<file path="config.mk">
export PLATFORM = asap7
export DESIGN_NAME = counter_ctrl
export DESIGN_NICKNAME = d
export VERILOG_FILES = /design/src/rtl/counter_pkg.sv /design/src/rtl/presc_tick.sv /design/src/rtl/counter_ctrl.sv
export SDC_FILE = /design/constraint.sdc
export NUM_CORES = 1
export LEC_CHECK = 0
export BUFFER_PORTS_ARGS = -buffer_cell BUFx2_ASAP7_75t_R
export CAP_MARGIN = 20
export CORE_UTILIZATION = 40
export CORNER = TC
export CTS_BUF_LIST = BUFx8_ASAP7_75t_R BUFx16f_ASAP7_75t_R
export CTS_CLUSTER_SIZE = 40
export DETAILED_ROUTE_END_ITERATION = 12
export GPL_ROUTABILITY_DRIVEN = 0
export PLACE_DENSITY = 0.63
export SLEW_MARGIN = 10
export SYNTH_ARGS = -nofsm -noshare
export SYNTH_HDL_FRONTEND = slang
export SYNTH_SLANG_ARGS = --single-unit
</file>
<file path="constraint.sdc">
# times in ps, capacitances in fF
create_clock -name clk -period 350 [get_ports clk]
set_input_delay 70 -clock clk [delete_from_list [all_inputs] [get_ports clk]]
set_output_delay 70 -clock clk [all_outputs]
set_load 5 [all_outputs]
</file>
<file path="src/rtl/counter_pkg.sv">
// counter_pkg: controller state encoding and default widths.
package counter_pkg;
  typedef enum logic [1:0] {IDLE, ARM, RUN, DONE} state_t;
  localparam int CNT_W_DEF = 8;
  localparam int PRESC_W_DEF = 8;
  localparam int WRAP_W_DEF = 8;
endpackage

</file>
<file path="src/rtl/presc_tick.sv">
// presc_tick: prescaler that ticks once per div+1 run cycles.
module presc_tick
  import counter_pkg::*;
#(
  parameter int W = PRESC_W_DEF
) (
  input  logic         clk,
  input  logic         rst,
  input  logic         run,
  input  logic         load,
  input  logic [W-1:0] div,
  output logic         tick
);
  logic [W-1:0] cnt;
  // compare against live div so a new divide value applies at the next compare
  assign tick = cnt == div;
  always_ff @(posedge clk or posedge rst)
    if (rst) cnt <= '0;
    else if (load) cnt <= '0;
    else if (run) cnt <= tick ? '0 : cnt + 1'b1;
endmodule

</file>
<file path="src/rtl/counter_ctrl.sv">
// counter_ctrl: start/stop/clear FSM driving a downstream counter with prescaled
// increments, oneshot completion and a saturating wrap counter.
module counter_ctrl
  import counter_pkg::*;
#(
  parameter int CNT_W = CNT_W_DEF,
  parameter int PRESC_W = PRESC_W_DEF,
  parameter int WRAP_W = WRAP_W_DEF
) (
  input  logic               clk,
  input  logic               rst,
  input  logic               start,
  input  logic               stop,
  input  logic               clear,
  input  logic               oneshot,
  input  logic [PRESC_W-1:0] presc_div,
  input  logic               overflow,
  output logic               count_en,
  output logic               count_clr,
  output logic               busy,
  output logic               done,
  output logic [WRAP_W-1:0]  wrap_cnt
);
  state_t state, nxt;
  logic tick, clr_q, run, fin;
  if (CNT_W < 1) begin : g_bad_cnt_w
    $error("CNT_W must be positive");
  end
  assign run = state == RUN;
  assign fin = run && oneshot && overflow;
  assign busy = state == ARM || run;
  assign count_clr = clr_q || state == ARM;
  assign count_en = run && tick && !(oneshot && overflow) && !stop && !clear;
  presc_tick #(.W(PRESC_W)) u_presc (
    .clk (clk),
    .rst (rst),
    .run (run && !stop),
    .load(clear || state == ARM),
    .div (presc_div),
    .tick(tick)
  );
  // stop outranks start even in IDLE/DONE, where it otherwise does nothing
  always_comb begin
    nxt = state;
    if (clear || (stop && busy)) nxt = IDLE;
    else if (!stop && start && (state == IDLE || state == DONE)) nxt = ARM;
    else if (state == ARM) nxt = RUN;
    else if (fin) nxt = DONE;
  end
  always_ff @(posedge clk or posedge rst)
    if (rst) begin
      state <= IDLE;
      clr_q <= 1'b0;
      done <= 1'b0;
      wrap_cnt <= '0;
    end else begin
      state <= nxt;
      clr_q <= clear;
      done <= fin && !stop && !clear;
      if (clear || state == ARM) wrap_cnt <= '0;
      else if (count_en && overflow && !(&wrap_cnt)) wrap_cnt <= wrap_cnt + 1'b1;
    end
endmodule
</file>
==> summary.md, run 1 <==
| Metric | Value |
|---|---|
| Status | `finished clean` |
| Gr usage total | `0.0571` |
| Grt total ovfl | `0` |
| Post-CTS setup buffers | `0` |
| Dpl cell area | `22.5 µm²` |
| TritonCTS buffer count | `3` |
| Hold depth | `1` |
| Fmax achieved | `2.98 GHz` |
| Die Ht | `8.82 µm` |
| PortBufs | `26` |
| Most common cell after layout, fill and taps aside | `BUFx2` |
| R2R Path End | `wrap_cnt[0]$_DFFE_PP0P_` |
| CP Data Required Time | `280 ps` |
| Clock period minus worst slack | `336 ps` |
| DRC Markers | `0` |
| Routed WL per cell | `1.47 µm` |
| R2r startpoint | `u_presc.cnt[1]$_DFFE_PP0P_` |
| Synthesized area per cell | `0.143 µm²` |
| Most frequent cells in the layout | `BUFx2, DFFASRHQNx1, TIEHIx1, INVx1` |
| WS Path Type | `reg2out` |
| Core ar. | `43.7 µm²` |
| Post-CTS Hold Buffers | `0` |
| Syn Inst Count | `130` |
| Startpoint Class | `register` |
| Post-route ant nets | `0` |
| H-tree Lvls | `1` |
| Slew HR | `0.463` |
| Detailed-route vias per instance | `5.88` |
| Initial Utilization | `0.426` |
| Cell variety after synth | `30` |
| Maximum VDD drop | `1.88 mV` |
| Drt pass-1 iters | `3` |
| Origin of the worst min-delay path | `clear` |
| Global-route wire length before repair | `571 µm` |
| Min-delay worst type | `in2reg` |
| Mapped cell area | `18.6 µm²` |
| Worst Setup End Kind | `output port` |
| # IOs | `27` |
| Final setup viols | `0` |
| Fin crit share | `0.959` |
| Ant diodes | `0` |
| Max FO, Critical Path | `4` |
| Synth Warn # | `1` |
| Die Wd | `8.82 µm` |
| Largest net degree at the start of global routing | `21` |
| Total routed wirelength | `333 µm` |
| Final hold vios | `0` |
| Fin Hold WS | `34.5 ps` |
| Die area | `77.8 µm²` |
| Max Cap Viol | `0` |
| DR iter-0 viols | `17` |
| Leak | `0.0175 µW` |
| Share of layout cells above drive strength 1 | `0.410` |
| CTS sink count | `20` |
| Post-Layout Inst Area | `23.2 µm²` |
| Hold Path End | `clr_q$_DFF_PP0_` |
| Clock-pin slew on the worst setup and hold paths | `15 ps` |
| RSZ-0062 raised after global routing | `false` |
| Layout Nets | `194` |
| WP data arrival | `266 ps` |
| Power Dens Cells | `4960 mW/mm²` |
| Number of global-route vias before repair | `1279` |
| Area grow syn2layout | `24.8%` |
| R2R Setup Slk | `51 ps` |
| Final slew viol count | `0` |
| Worst R2R Path Depth | `5` |
| CTS Root Buffer Type | `BUFx8` |
| Post-cts sizing count | `0` |
| Setup Skew | `1.94 ps` |
| Worst-margin pin slew | `172 ps` |
| Seq cells post-synth | `20` |
| CTS tree | `done` |
| Rows | `24` |
| Dpl hpwl | `263 µm` |
| Setup_tns | `0 ps` |
| Sequential area share after synthesis | `0.407` |
| Clk buf depth | `2` |
| Vias | `1328` |
| Skew-Pair Late Insertion Delay | `45 ps` |
[cells by family (layout without fill, tap and decap cells)]
kind of cell	count (synthesis)	in the layout	synth area share
AO/OA/AOI/OAI	34	34	0.194
flip-flops	20	20	0.407
other	1	20	0.00235
XOR/XNOR	13	13	0.114
buffers and inverters	20	49	0.0634
AND/OR/NAND/NOR	42	42	0.218
[flip-flops by register name (all words and copies together), names as in the netlist]
register     flops
clr_q            1
state            2
wrap_cnt         8
u_presc.cnt      8
done             1
[through the flow]
stage	util	worst slack, ps	power (µW)	instances
2_1_floorplan	-	81.3	50.5	149
3_3_place_gp	0.515	49.9	55.7	222
3_5_place_dp	0.515	47.6	55.8	222
4_1_cts	0.531	13.4	116	226
5_1_grt	0.531	8.22	119	226
6_report	0.531	14.5	115	226
[synth_stat cells, drive strengths merged]
| master | n | area share |
|---|---|---|
| DFFASRHQN | 20 | 0.41 |
| NAND2 | 3 | 0.014 |
| OAI21 | 6 | 0.038 |
| AOI21 | 7 | 0.044 |
| OR5 | 1 | 0.0063 |
| XNOR2 | 2 | 0.018 |
| AO21 | 8 | 0.038 |
| TIEHI | 1 | 0.0023 |
| XOR2 | 11 | 0.096 |
| OR3 | 5 | 0.023 |
| AND3 | 8 | 0.038 |
| AND4 | 6 | 0.036 |
| NOR2 | 5 | 0.027 |
| OR2 | 2 | 0.0094 |
| AND2 | 7 | 0.033 |
| AND5 | 1 | 0.0063 |
| NAND3 | 1 | 0.0086 |
| OA21 | 9 | 0.049 |
| INV | 16 | 0.038 |
| BUF | 4 | 0.025 |
| OA211 | 4 | 0.025 |
| OR4 | 3 | 0.016 |
[report_power, final]
group | switching, µW | internal, µW | leakage [µW]
clock | 21.7 | 38.7 | 0.000955
sequential | 0.374 | 38.1 | 0.00285
combinational | 9.53 | 6.88 | 0.0137
[cell type report]
class | count | area (µm²)
timing repair buffer | 29 | 2.16
tie | 20 | 0.875
multi-input combinational | 89 | 9.81
inverter | 16 | 0.714
fill | 244 | 20.5
clock buffer | 4 | 0.700
tap | 48 | 1.40
sequential | 20 | 7.58
[worst max-delay path, cell delays in order, from the launching register on]
cell and delay, ps:
DFFASRHQNx1 75, XOR2x2 43, AND4x2 41, AND3x2 33, BUFx2 29
[per-layer routing]
layer / up-vias / track usage / wire length (µm)
M7: - / 0 / 0
M6: 0 / 0 / 0
M5: 0 / 0.0278 / 20
M4: 18 / 0.0154 / 23
M3: 68 / 0.104 / 152
M2: 728 / 0.133 / 137
M1: 514 / - / -
[how the worst max path moves through the flow]
stage                                   end                  startpoint  cells after the start  slack [ps]
floorplan           wrap_cnt[1]$_DFFE_PP0P_  u_presc.cnt[1]$_DFFE_PP0P_                      6          81
global placement    wrap_cnt[0]$_DFFE_PP0P_                presc_div[2]                      6          50
detailed placement  wrap_cnt[0]$_DFFE_PP0P_                presc_div[1]                      6          48
CTS                                count_en  u_presc.cnt[1]$_DFFE_PP0P_                      4          13
global route                       count_en  u_presc.cnt[1]$_DFFE_PP0P_                      4           8
finish                             count_en  u_presc.cnt[1]$_DFFE_PP0P_                      4          14
Note: power is estimated with default switching activity, not from simulation.
==> run 2, diff against run 1 <==
--- a/config.mk
+++ b/config.mk
@@ -7,13 +7,13 @@
 export LEC_CHECK = 0
 export BUFFER_PORTS_ARGS = -buffer_cell BUFx2_ASAP7_75t_R
 export CAP_MARGIN = 20
-export CORE_UTILIZATION = 40
+export CORE_UTILIZATION = 50
 export CORNER = TC
 export CTS_BUF_LIST = BUFx8_ASAP7_75t_R BUFx16f_ASAP7_75t_R
 export CTS_CLUSTER_SIZE = 40
 export DETAILED_ROUTE_END_ITERATION = 12
 export GPL_ROUTABILITY_DRIVEN = 0
-export PLACE_DENSITY = 0.63
+export PLACE_DENSITY = 0.75
 export SLEW_MARGIN = 10
 export SYNTH_ARGS = -nofsm -noshare
 export SYNTH_HDL_FRONTEND = slang
==> constraint.sdc (replaced) <==
# times in ps, capacitances in fF
create_clock -name clk -period 390 [get_ports clk]
set_input_delay 78 -clock clk [delete_from_list [all_inputs] [get_ports clk]]
set_output_delay 78 -clock clk [all_outputs]
set_load 5 [all_outputs]
==> run 2 against run 1 <==
  * Cell count decreased by 3.5%
  * Combinational power is 15% lower
  * Sequential cell count is the same
  * Clock skew increased by 0.099 ps
  * Cell area shrank 2.4%
  * Clock-buffer cell count is 1 lower
  * Register-to-register slack gained 26 ps
  * Global-route usage up 0.62 points
==> summary.md, run 2 (same netlist as run 1, synthesis figures left out) <==
| Metric | Value |
|---|---|
| Dpl cell area | `22.2 µm² (-1.7%)` |
| Rows | `22 (-8.3%)` |
| Dpl hpwl | `248 µm (-5.8%)` |
| CP Buf/Inv Count | `1 (unchanged)` |
| Post-route ant nets | `0 (unchanged)` |
| Leak | `0.0167 µW (-4.6%)` |
| Post-Layout Inst Area | `22.7 µm² (-2.4%)` |
| RSZ-0062 raised after global routing | `false` |
| Startpoint Class | `register` |
| Clk buf depth | `2 (unchanged)` |
| Levels on crit path | `4 (unchanged)` |
| Gr usage total | `0.0633 (+0.00621)` |
| Most common cell after layout, fill and taps aside | `BUFx2` |
| Fin worst setup slack | `35.6 ps (+21.1 ps)` |
| DRC Markers | `0 (unchanged)` |
| Placement Setup Slack | `79.9 ps (+32.3 ps)` |
| Setup_tns | `0 ps (unchanged)` |
| CTS tree | `done` |
| Final hold vios | `0 (unchanged)` |
| Core ar. | `35.9 µm² (-18%)` |
| PortBufs | `26 (unchanged)` |
| Initial Utilization | `0.518 (+0.0926)` |
| CP peak stage delay | `96 ps (+21 ps)` |
| Multi-input combinational cell area | `9.81 µm² (unchanged)` |
| Die area | `65.6 µm² (-16%)` |
| Crit-path cells | `NOR2x2, AND4x2, AND3x2, BUFx2` |
| Global-route wire length before repair | `534 µm (-6.5%)` |
| Final setup viols | `0 (unchanged)` |
| Clock period minus worst slack | `354 ps` |
| Skew-Pair Late Insertion Delay | `45 ps (about the same)` |
| WP data arrival | `276 ps (+11 ps)` |
| Drt pass-1 iters | `2 (-1)` |
| Worst Setup End Kind | `output port` |
| Min-delay worst type | `in2reg` |
| Fmax achieved | `2.82 GHz` |
| Maximum VDD drop | `1.78 mV (-5.8%)` |
| Final core utilization | `0.631 (+0.100)` |
| TritonCTS buffer count | `3 (unchanged)` |
| Layout Nets | `191 (-1.5%)` |
| H-tree Lvls | `1 (unchanged)` |
| Vias | `1345 (+1.3%)` |
| Worst-margin pin slew | `176 ps (+4.25 ps)` |
| CP Data Required Time | `312 ps (+32 ps)` |
| Routed WL per cell | `1.52 µm (+3.4%)` |
| Total routed wirelength | `332 µm (-0.30%)` |
| Delay-heaviest family, CP | `simple AND/OR/NAND/NOR gates` |
| Grt total ovfl | `0 (unchanged)` |
| DR iter-0 viols | `37 (+20)` |
| Fin crit share | `0.909` |
| Share of layout cells above drive strength 1 | `0.397 (-0.0136)` |
| Fillers | `210 (-14%)` |
| Detailed-route vias per instance | `6.17 (+5.0%)` |
| CP max-delay cell | `DFFASRHQNx1` |
| Slew HR | `0.450 (-0.0133)` |
| Setup Skew | `2.03 ps (+0.0987 ps)` |
| # IOs | `27 (unchanged)` |
| Power Dens Cells | `4170 mW/mm² (-16%)` |
| Clock-pin slew on the worst setup and hold paths | `15 ps (about the same)` |
| Die Ht | `8.10 µm (-8.2%)` |
| Area grow syn2layout | `21.8%` |
| Worst R2R Path Depth | `5 (unchanged)` |
| CTS sink count | `20 (unchanged)` |
| Final slew viol count | `0 (unchanged)` |
| Most frequent cells in the layout | `BUFx2, DFFASRHQNx1, TIEHIx1, INVx1` |
| Non-filler cells, final | `218 (-3.5%)` |
| Regs by FF count | `u_presc.cnt x8, wrap_cnt x8, state x2` |
| Max Cap Viol | `0 (unchanged)` |
| Number of global-route vias before repair | `1229 (-3.9%)` |
| Dpl cells | `215 (-3.2%)` |
| Post-CTS Hold Buffers | `0 (unchanged)` |
| Post-cts sizing count | `0 (unchanged)` |
| Ant diodes | `0 (unchanged)` |
| Die Wd | `8.10 µm (-8.2%)` |
| Hold depth | `1 (unchanged)` |
| CTS Root Buffer Type | `BUFx8` |
| Sequential cell area | `7.58 µm² (unchanged)` |
| WS Path Type | `reg2out` |
| Largest net degree at the start of global routing | `21 (unchanged)` |
| Max FO, Critical Path | `9 (+5)` |
| Status | `finished clean` |
| Post-CTS setup buffers | `0 (unchanged)` |
[run 2: changes by cell type in the layout (fill, tap and decap cells not counted), sizes merged]
cell / before / now
BUF: 33 / 29
[run 2: final timing paths]
check	startpoint	end	slack, ps
worst max-delay path	state[1]$_DFFE_PP0P_	count_en	36
worst min-delay path	clear	clr_q$_DFF_PP0_	41
worst max register to register	state[1]$_DFFE_PP0P_	wrap_cnt[0]$_DFFE_PP0P_	76
worst min register to register	u_presc.cnt[7]$_DFFE_PP0P_	u_presc.cnt[7]$_DFFE_PP0P_	77
max in group asynchronous	rst	wrap_cnt[5]$_DFFE_PP0P_	285
min in group asynchronous	rst	u_presc.cnt[5]$_DFFE_PP0P_	75
[run 2: metrics by stage]
step | total power, µW | hold WS (ps)
finish | 94.5 | 40.7
global placement | 49.6 | 75.0
CTS | 95.1 | 40.7
floorplan | 45.3 | 67.6
detailed placement | 49.7 | 76.9
global route | 97.5 | 40.4
[run 2: final cells by class]
| class | instances | area share |
|---|---|---|
| clock buffer | 3 | 0.0231 |
| inverter | 16 | 0.0315 |
| multi-input combinational | 89 | 0.433 |
| sequential | 20 | 0.334 |
| tap | 44 | 0.0566 |
| tie | 20 | 0.0386 |
| timing repair buffer | 26 | 0.0835 |
[run 2: power by group]
group	internal, µW	switching, µW
clock network	26.3	19.3
registers	34.2	0.739
logic	5.93	8.05
total	66.4	28.1
[run 2: layer usage]
metal	track usage	up-vias	routed length, µm
M7	0	-	0
M6	0	0	0
M5	0.0328	0	19
M4	0.0212	19	20
M3	0.117	62	155
M2	0.142	756	135
M1	-	508	-
==> run 3, diff against run 2 <==
==> constraint.sdc (replaced) <==
# times in ps, capacitances in fF
create_clock -name clk -period 390 [get_ports clk]
set_input_delay 19.5 -clock clk [delete_from_list [all_inputs] [get_ports clk]]
set_output_delay 19.5 -clock clk [all_outputs]
set_load 5 [all_outputs]
==> run 3 against run 2 <==
  * Critical path depth rose by 1
  * Clock-buffer cell count rose by 1
  * Maximum frequency grew 14%
  * Power is 9.4% higher
  * Sequential cell count did not move
  * Sequential power barely moved
  * Clock power grew 19%
  * First-iteration DRC count decreased by 32%
==> summary.md, run 3 (same netlist as run 1, synthesis figures left out) <==
| Metric | Value |
|---|---|
| R2R Path End | `wrap_cnt[0]$_DFFE_PP0P_` |
| CP peak stage delay | `95 ps (about the same)` |
| Clk buf depth | `2 (unchanged)` |
| Slew HR | `0.454 (+0.00432)` |
| Leak | `0.0170 µW (+2.3%)` |
| Drt pass-1 iters | `4 (+2)` |
| WP data arrival | `339 ps (+63 ps)` |
| Wire length on M2 | `123 µm (-8.9%)` |
| Fin worst setup slack | `78.9 ps (+43.3 ps)` |
| Sequential cell area | `7.58 µm² (unchanged)` |
| Layout Nets | `193 (+1.0%)` |
| CTS Root Buffer Type | `BUFx8` |
| Dpl cell area | `22.2 µm² (unchanged)` |
| Worst-margin pin slew | `175 ps (-1.38 ps)` |
| Die area | `65.6 µm² (unchanged)` |
| Regs by FF count | `u_presc.cnt x8, wrap_cnt x8, state x2` |
| Die Wd | `8.10 µm (unchanged)` |
| Internal | `75.2 µW (+13%)` |
| Multi-input combinational cell area | `9.81 µm² (unchanged)` |
| Detailed-route vias per instance | `6.05 (-1.9%)` |
| Routed WL per cell | `1.51 µm (-1.1%)` |
| H-tree Lvls | `1 (unchanged)` |
| CTS sink count | `20 (unchanged)` |
| Dpl cells | `215 (unchanged)` |
| Max Cap Viol | `0 (unchanged)` |
| Skew-Pair Late Insertion Delay | `45 ps (about the same)` |
| Largest net degree at the start of global routing | `21 (unchanged)` |
| Crit-path cells | `NOR2x2, AND4x2, AND4x1, XNOR2x1, AND2x2` |
| Number of global-route vias before repair | `1276 (+3.8%)` |
| CP Data Required Time | `418 ps (+106 ps)` |
| Combinational power share | `0.139 (-0.009)` |
| Post-Layout Inst Area | `23.0 µm² (+1.4%)` |
| Dpl hpwl | `253 µm (+2.2%)` |
| Non-filler cells, final | `221 (+1.4%)` |
| Total routed wirelength | `333 µm (+0.30%)` |
| M4 wire len | `29 µm (+45%)` |
| Post-cts sizing count | `0 (unchanged)` |
| RSZ-0062 raised after global routing | `false` |
| Fmax achieved | `3.21 GHz (+14%)` |
| Max FO, Critical Path | `10 (+1)` |
| Post-CTS Hold Buffers | `2 (+2)` |
| Power Dens Cells | `4500 mW/mm² (+7.9%)` |
| Final setup viols | `0 (unchanged)` |
| Worst R2R Path Depth | `5 (unchanged)` |
| PortBufs | `26 (unchanged)` |
| Setup_tns | `0 ps (unchanged)` |
| R2r startpoint | `state[1]$_DFFE_PP0P_` |
| Clock power frac | `0.523 (+0.041)` |
| Fin crit share | `0.798 (-0.111)` |
| Clock-pin slew on the worst setup and hold paths | `15 ps (about the same)` |
| CTS tree | `done` |
| Ant diodes | `0 (unchanged)` |
| Share of layout cells above drive strength 1 | `0.407 (+0.0102)` |
| Grt total ovfl | `0 (unchanged)` |
| Min-delay worst type | `in2reg` |
| Area grow syn2layout | `23.6%` |
| Global-route wire length before repair | `556 µm (+4.1%)` |
| Gr usage total | `0.0656 (+0.00222)` |
| Fillers | `187 (-11%)` |
| CP max-delay cell | `DFFASRHQNx1` |
| Status | `finished clean` |
| DRC Markers | `0 (unchanged)` |
| # IOs | `27 (unchanged)` |
| M3 wire length | `161 µm (+3.9%)` |
| R2R Setup Slk | `79 ps (+2 ps)` |
| Origin of the worst min-delay path | `oneshot` |
| Clock period minus worst slack | `311 ps (-43.3 ps)` |
| Most common cell after layout, fill and taps aside | `BUFx2` |
| Hold depth | `2 (+1)` |
| Post-CTS setup buffers | `0 (unchanged)` |
| Fin Hold WS | `1.10 ps (-39.6 ps)` |
| Die Ht | `8.10 µm (unchanged)` |
| Most frequent cells in the layout | `BUFx2, DFFASRHQNx1, TIEHIx1, INVx1` |
| Initial Utilization | `0.518 (unchanged)` |
| Psw | `28.3 µW (+0.71%)` |
| Post-route ant nets | `0 (unchanged)` |
| Final slew viol count | `0 (unchanged)` |
| Hold Path End | `done$_DFF_PP0_` |
| WS Path Type | `reg2reg` |
| Vias | `1338 (-0.52%)` |
| Maximum VDD drop | `1.73 mV (-2.6%)` |
| DR iter-0 viols | `25 (-32%)` |
| Placement Setup Slack | `83.8 ps (+3.89 ps)` |
| TritonCTS buffer count | `3 (unchanged)` |
| Final hold vios | `0 (unchanged)` |
| Sw frac | `0.274 (-0.0237)` |
| Seq pwr share | `0.338 (-0.032)` |
| Rows | `22 (unchanged)` |
| Core ar. | `35.9 µm² (unchanged)` |
| Setup Skew | `1.53 ps (-0.507 ps)` |
| Startpoint Class | `register` |
| Worst Setup End Kind | `register` |
## run 3: cell count changes in the layout (fill, tap and decap cells not counted), sizes merged
cell and change:
BUF +3
## run 3: per-stage QoR
step | power, µW | util
floorplan | 45.3 | -
global placement | 49.6 | 0.617
detailed placement | 49.8 | 0.617
CTS | 104 | 0.640
global route | 107 | 0.640
finish | 103 | 0.640
## run 3: cell type report
| type | instances | area share |
|---|---|---|
| Multi-Input combinational cell | 89 | 0.426 |
| Inverter | 16 | 0.0311 |
| Tap cell | 44 | 0.0558 |
| Clock buffer | 4 | 0.0304 |
| Timing Repair Buffer | 28 | 0.0887 |
| Tie cell | 20 | 0.0380 |
| Sequential cell | 20 | 0.330 |
## run 3: routing by layer
layer,global-route usage,vias to the layer above,part of all wire
M1,-,512,-
M2,0.145,723,0.37
M3,0.125,83,0.48
M4,0.0200,20,0.087
M5,0.0328,0,0.054
M6,0,0,0
M7,0,-,0
## run 3: power groups by stage
stage,sequential [µW],clock [µW],combinational (µW)
6_report,35.0,54.1,14.4
5_1_grt,35.0,56.9,15.1
4_1_cts,35.0,55.1,14.4
3_5_place_dp,35.8,0,14.0
3_3_place_gp,35.8,0,13.8
2_1_floorplan,35.3,0,10.1
## run 3: critical path: cells and delay by family (launching register included)
family | cells | cell delay, ps
simple gates | 4 | 164
flops | 1 | 95
xor+xnor | 1 | 33
## run 3: worst max-delay path by stage
stage	startpoint	end	slack, ps	cells after the start
after floorplan	u_presc.cnt[1]$_DFFE_PP0P_	wrap_cnt[1]$_DFFE_PP0P_	121	6
after global placement	state[1]$_DFFE_PP0P_	wrap_cnt[0]$_DFFE_PP0P_	88	5
after detailed placement	state[1]$_DFFE_PP0P_	wrap_cnt[0]$_DFFE_PP0P_	84	5
after CTS	state[1]$_DFFE_PP0P_	wrap_cnt[0]$_DFFE_PP0P_	81	5
after global routing	state[1]$_DFFE_PP0P_	wrap_cnt[0]$_DFFE_PP0P_	71	5
final	state[1]$_DFFE_PP0P_	wrap_cnt[0]$_DFFE_PP0P_	79	5
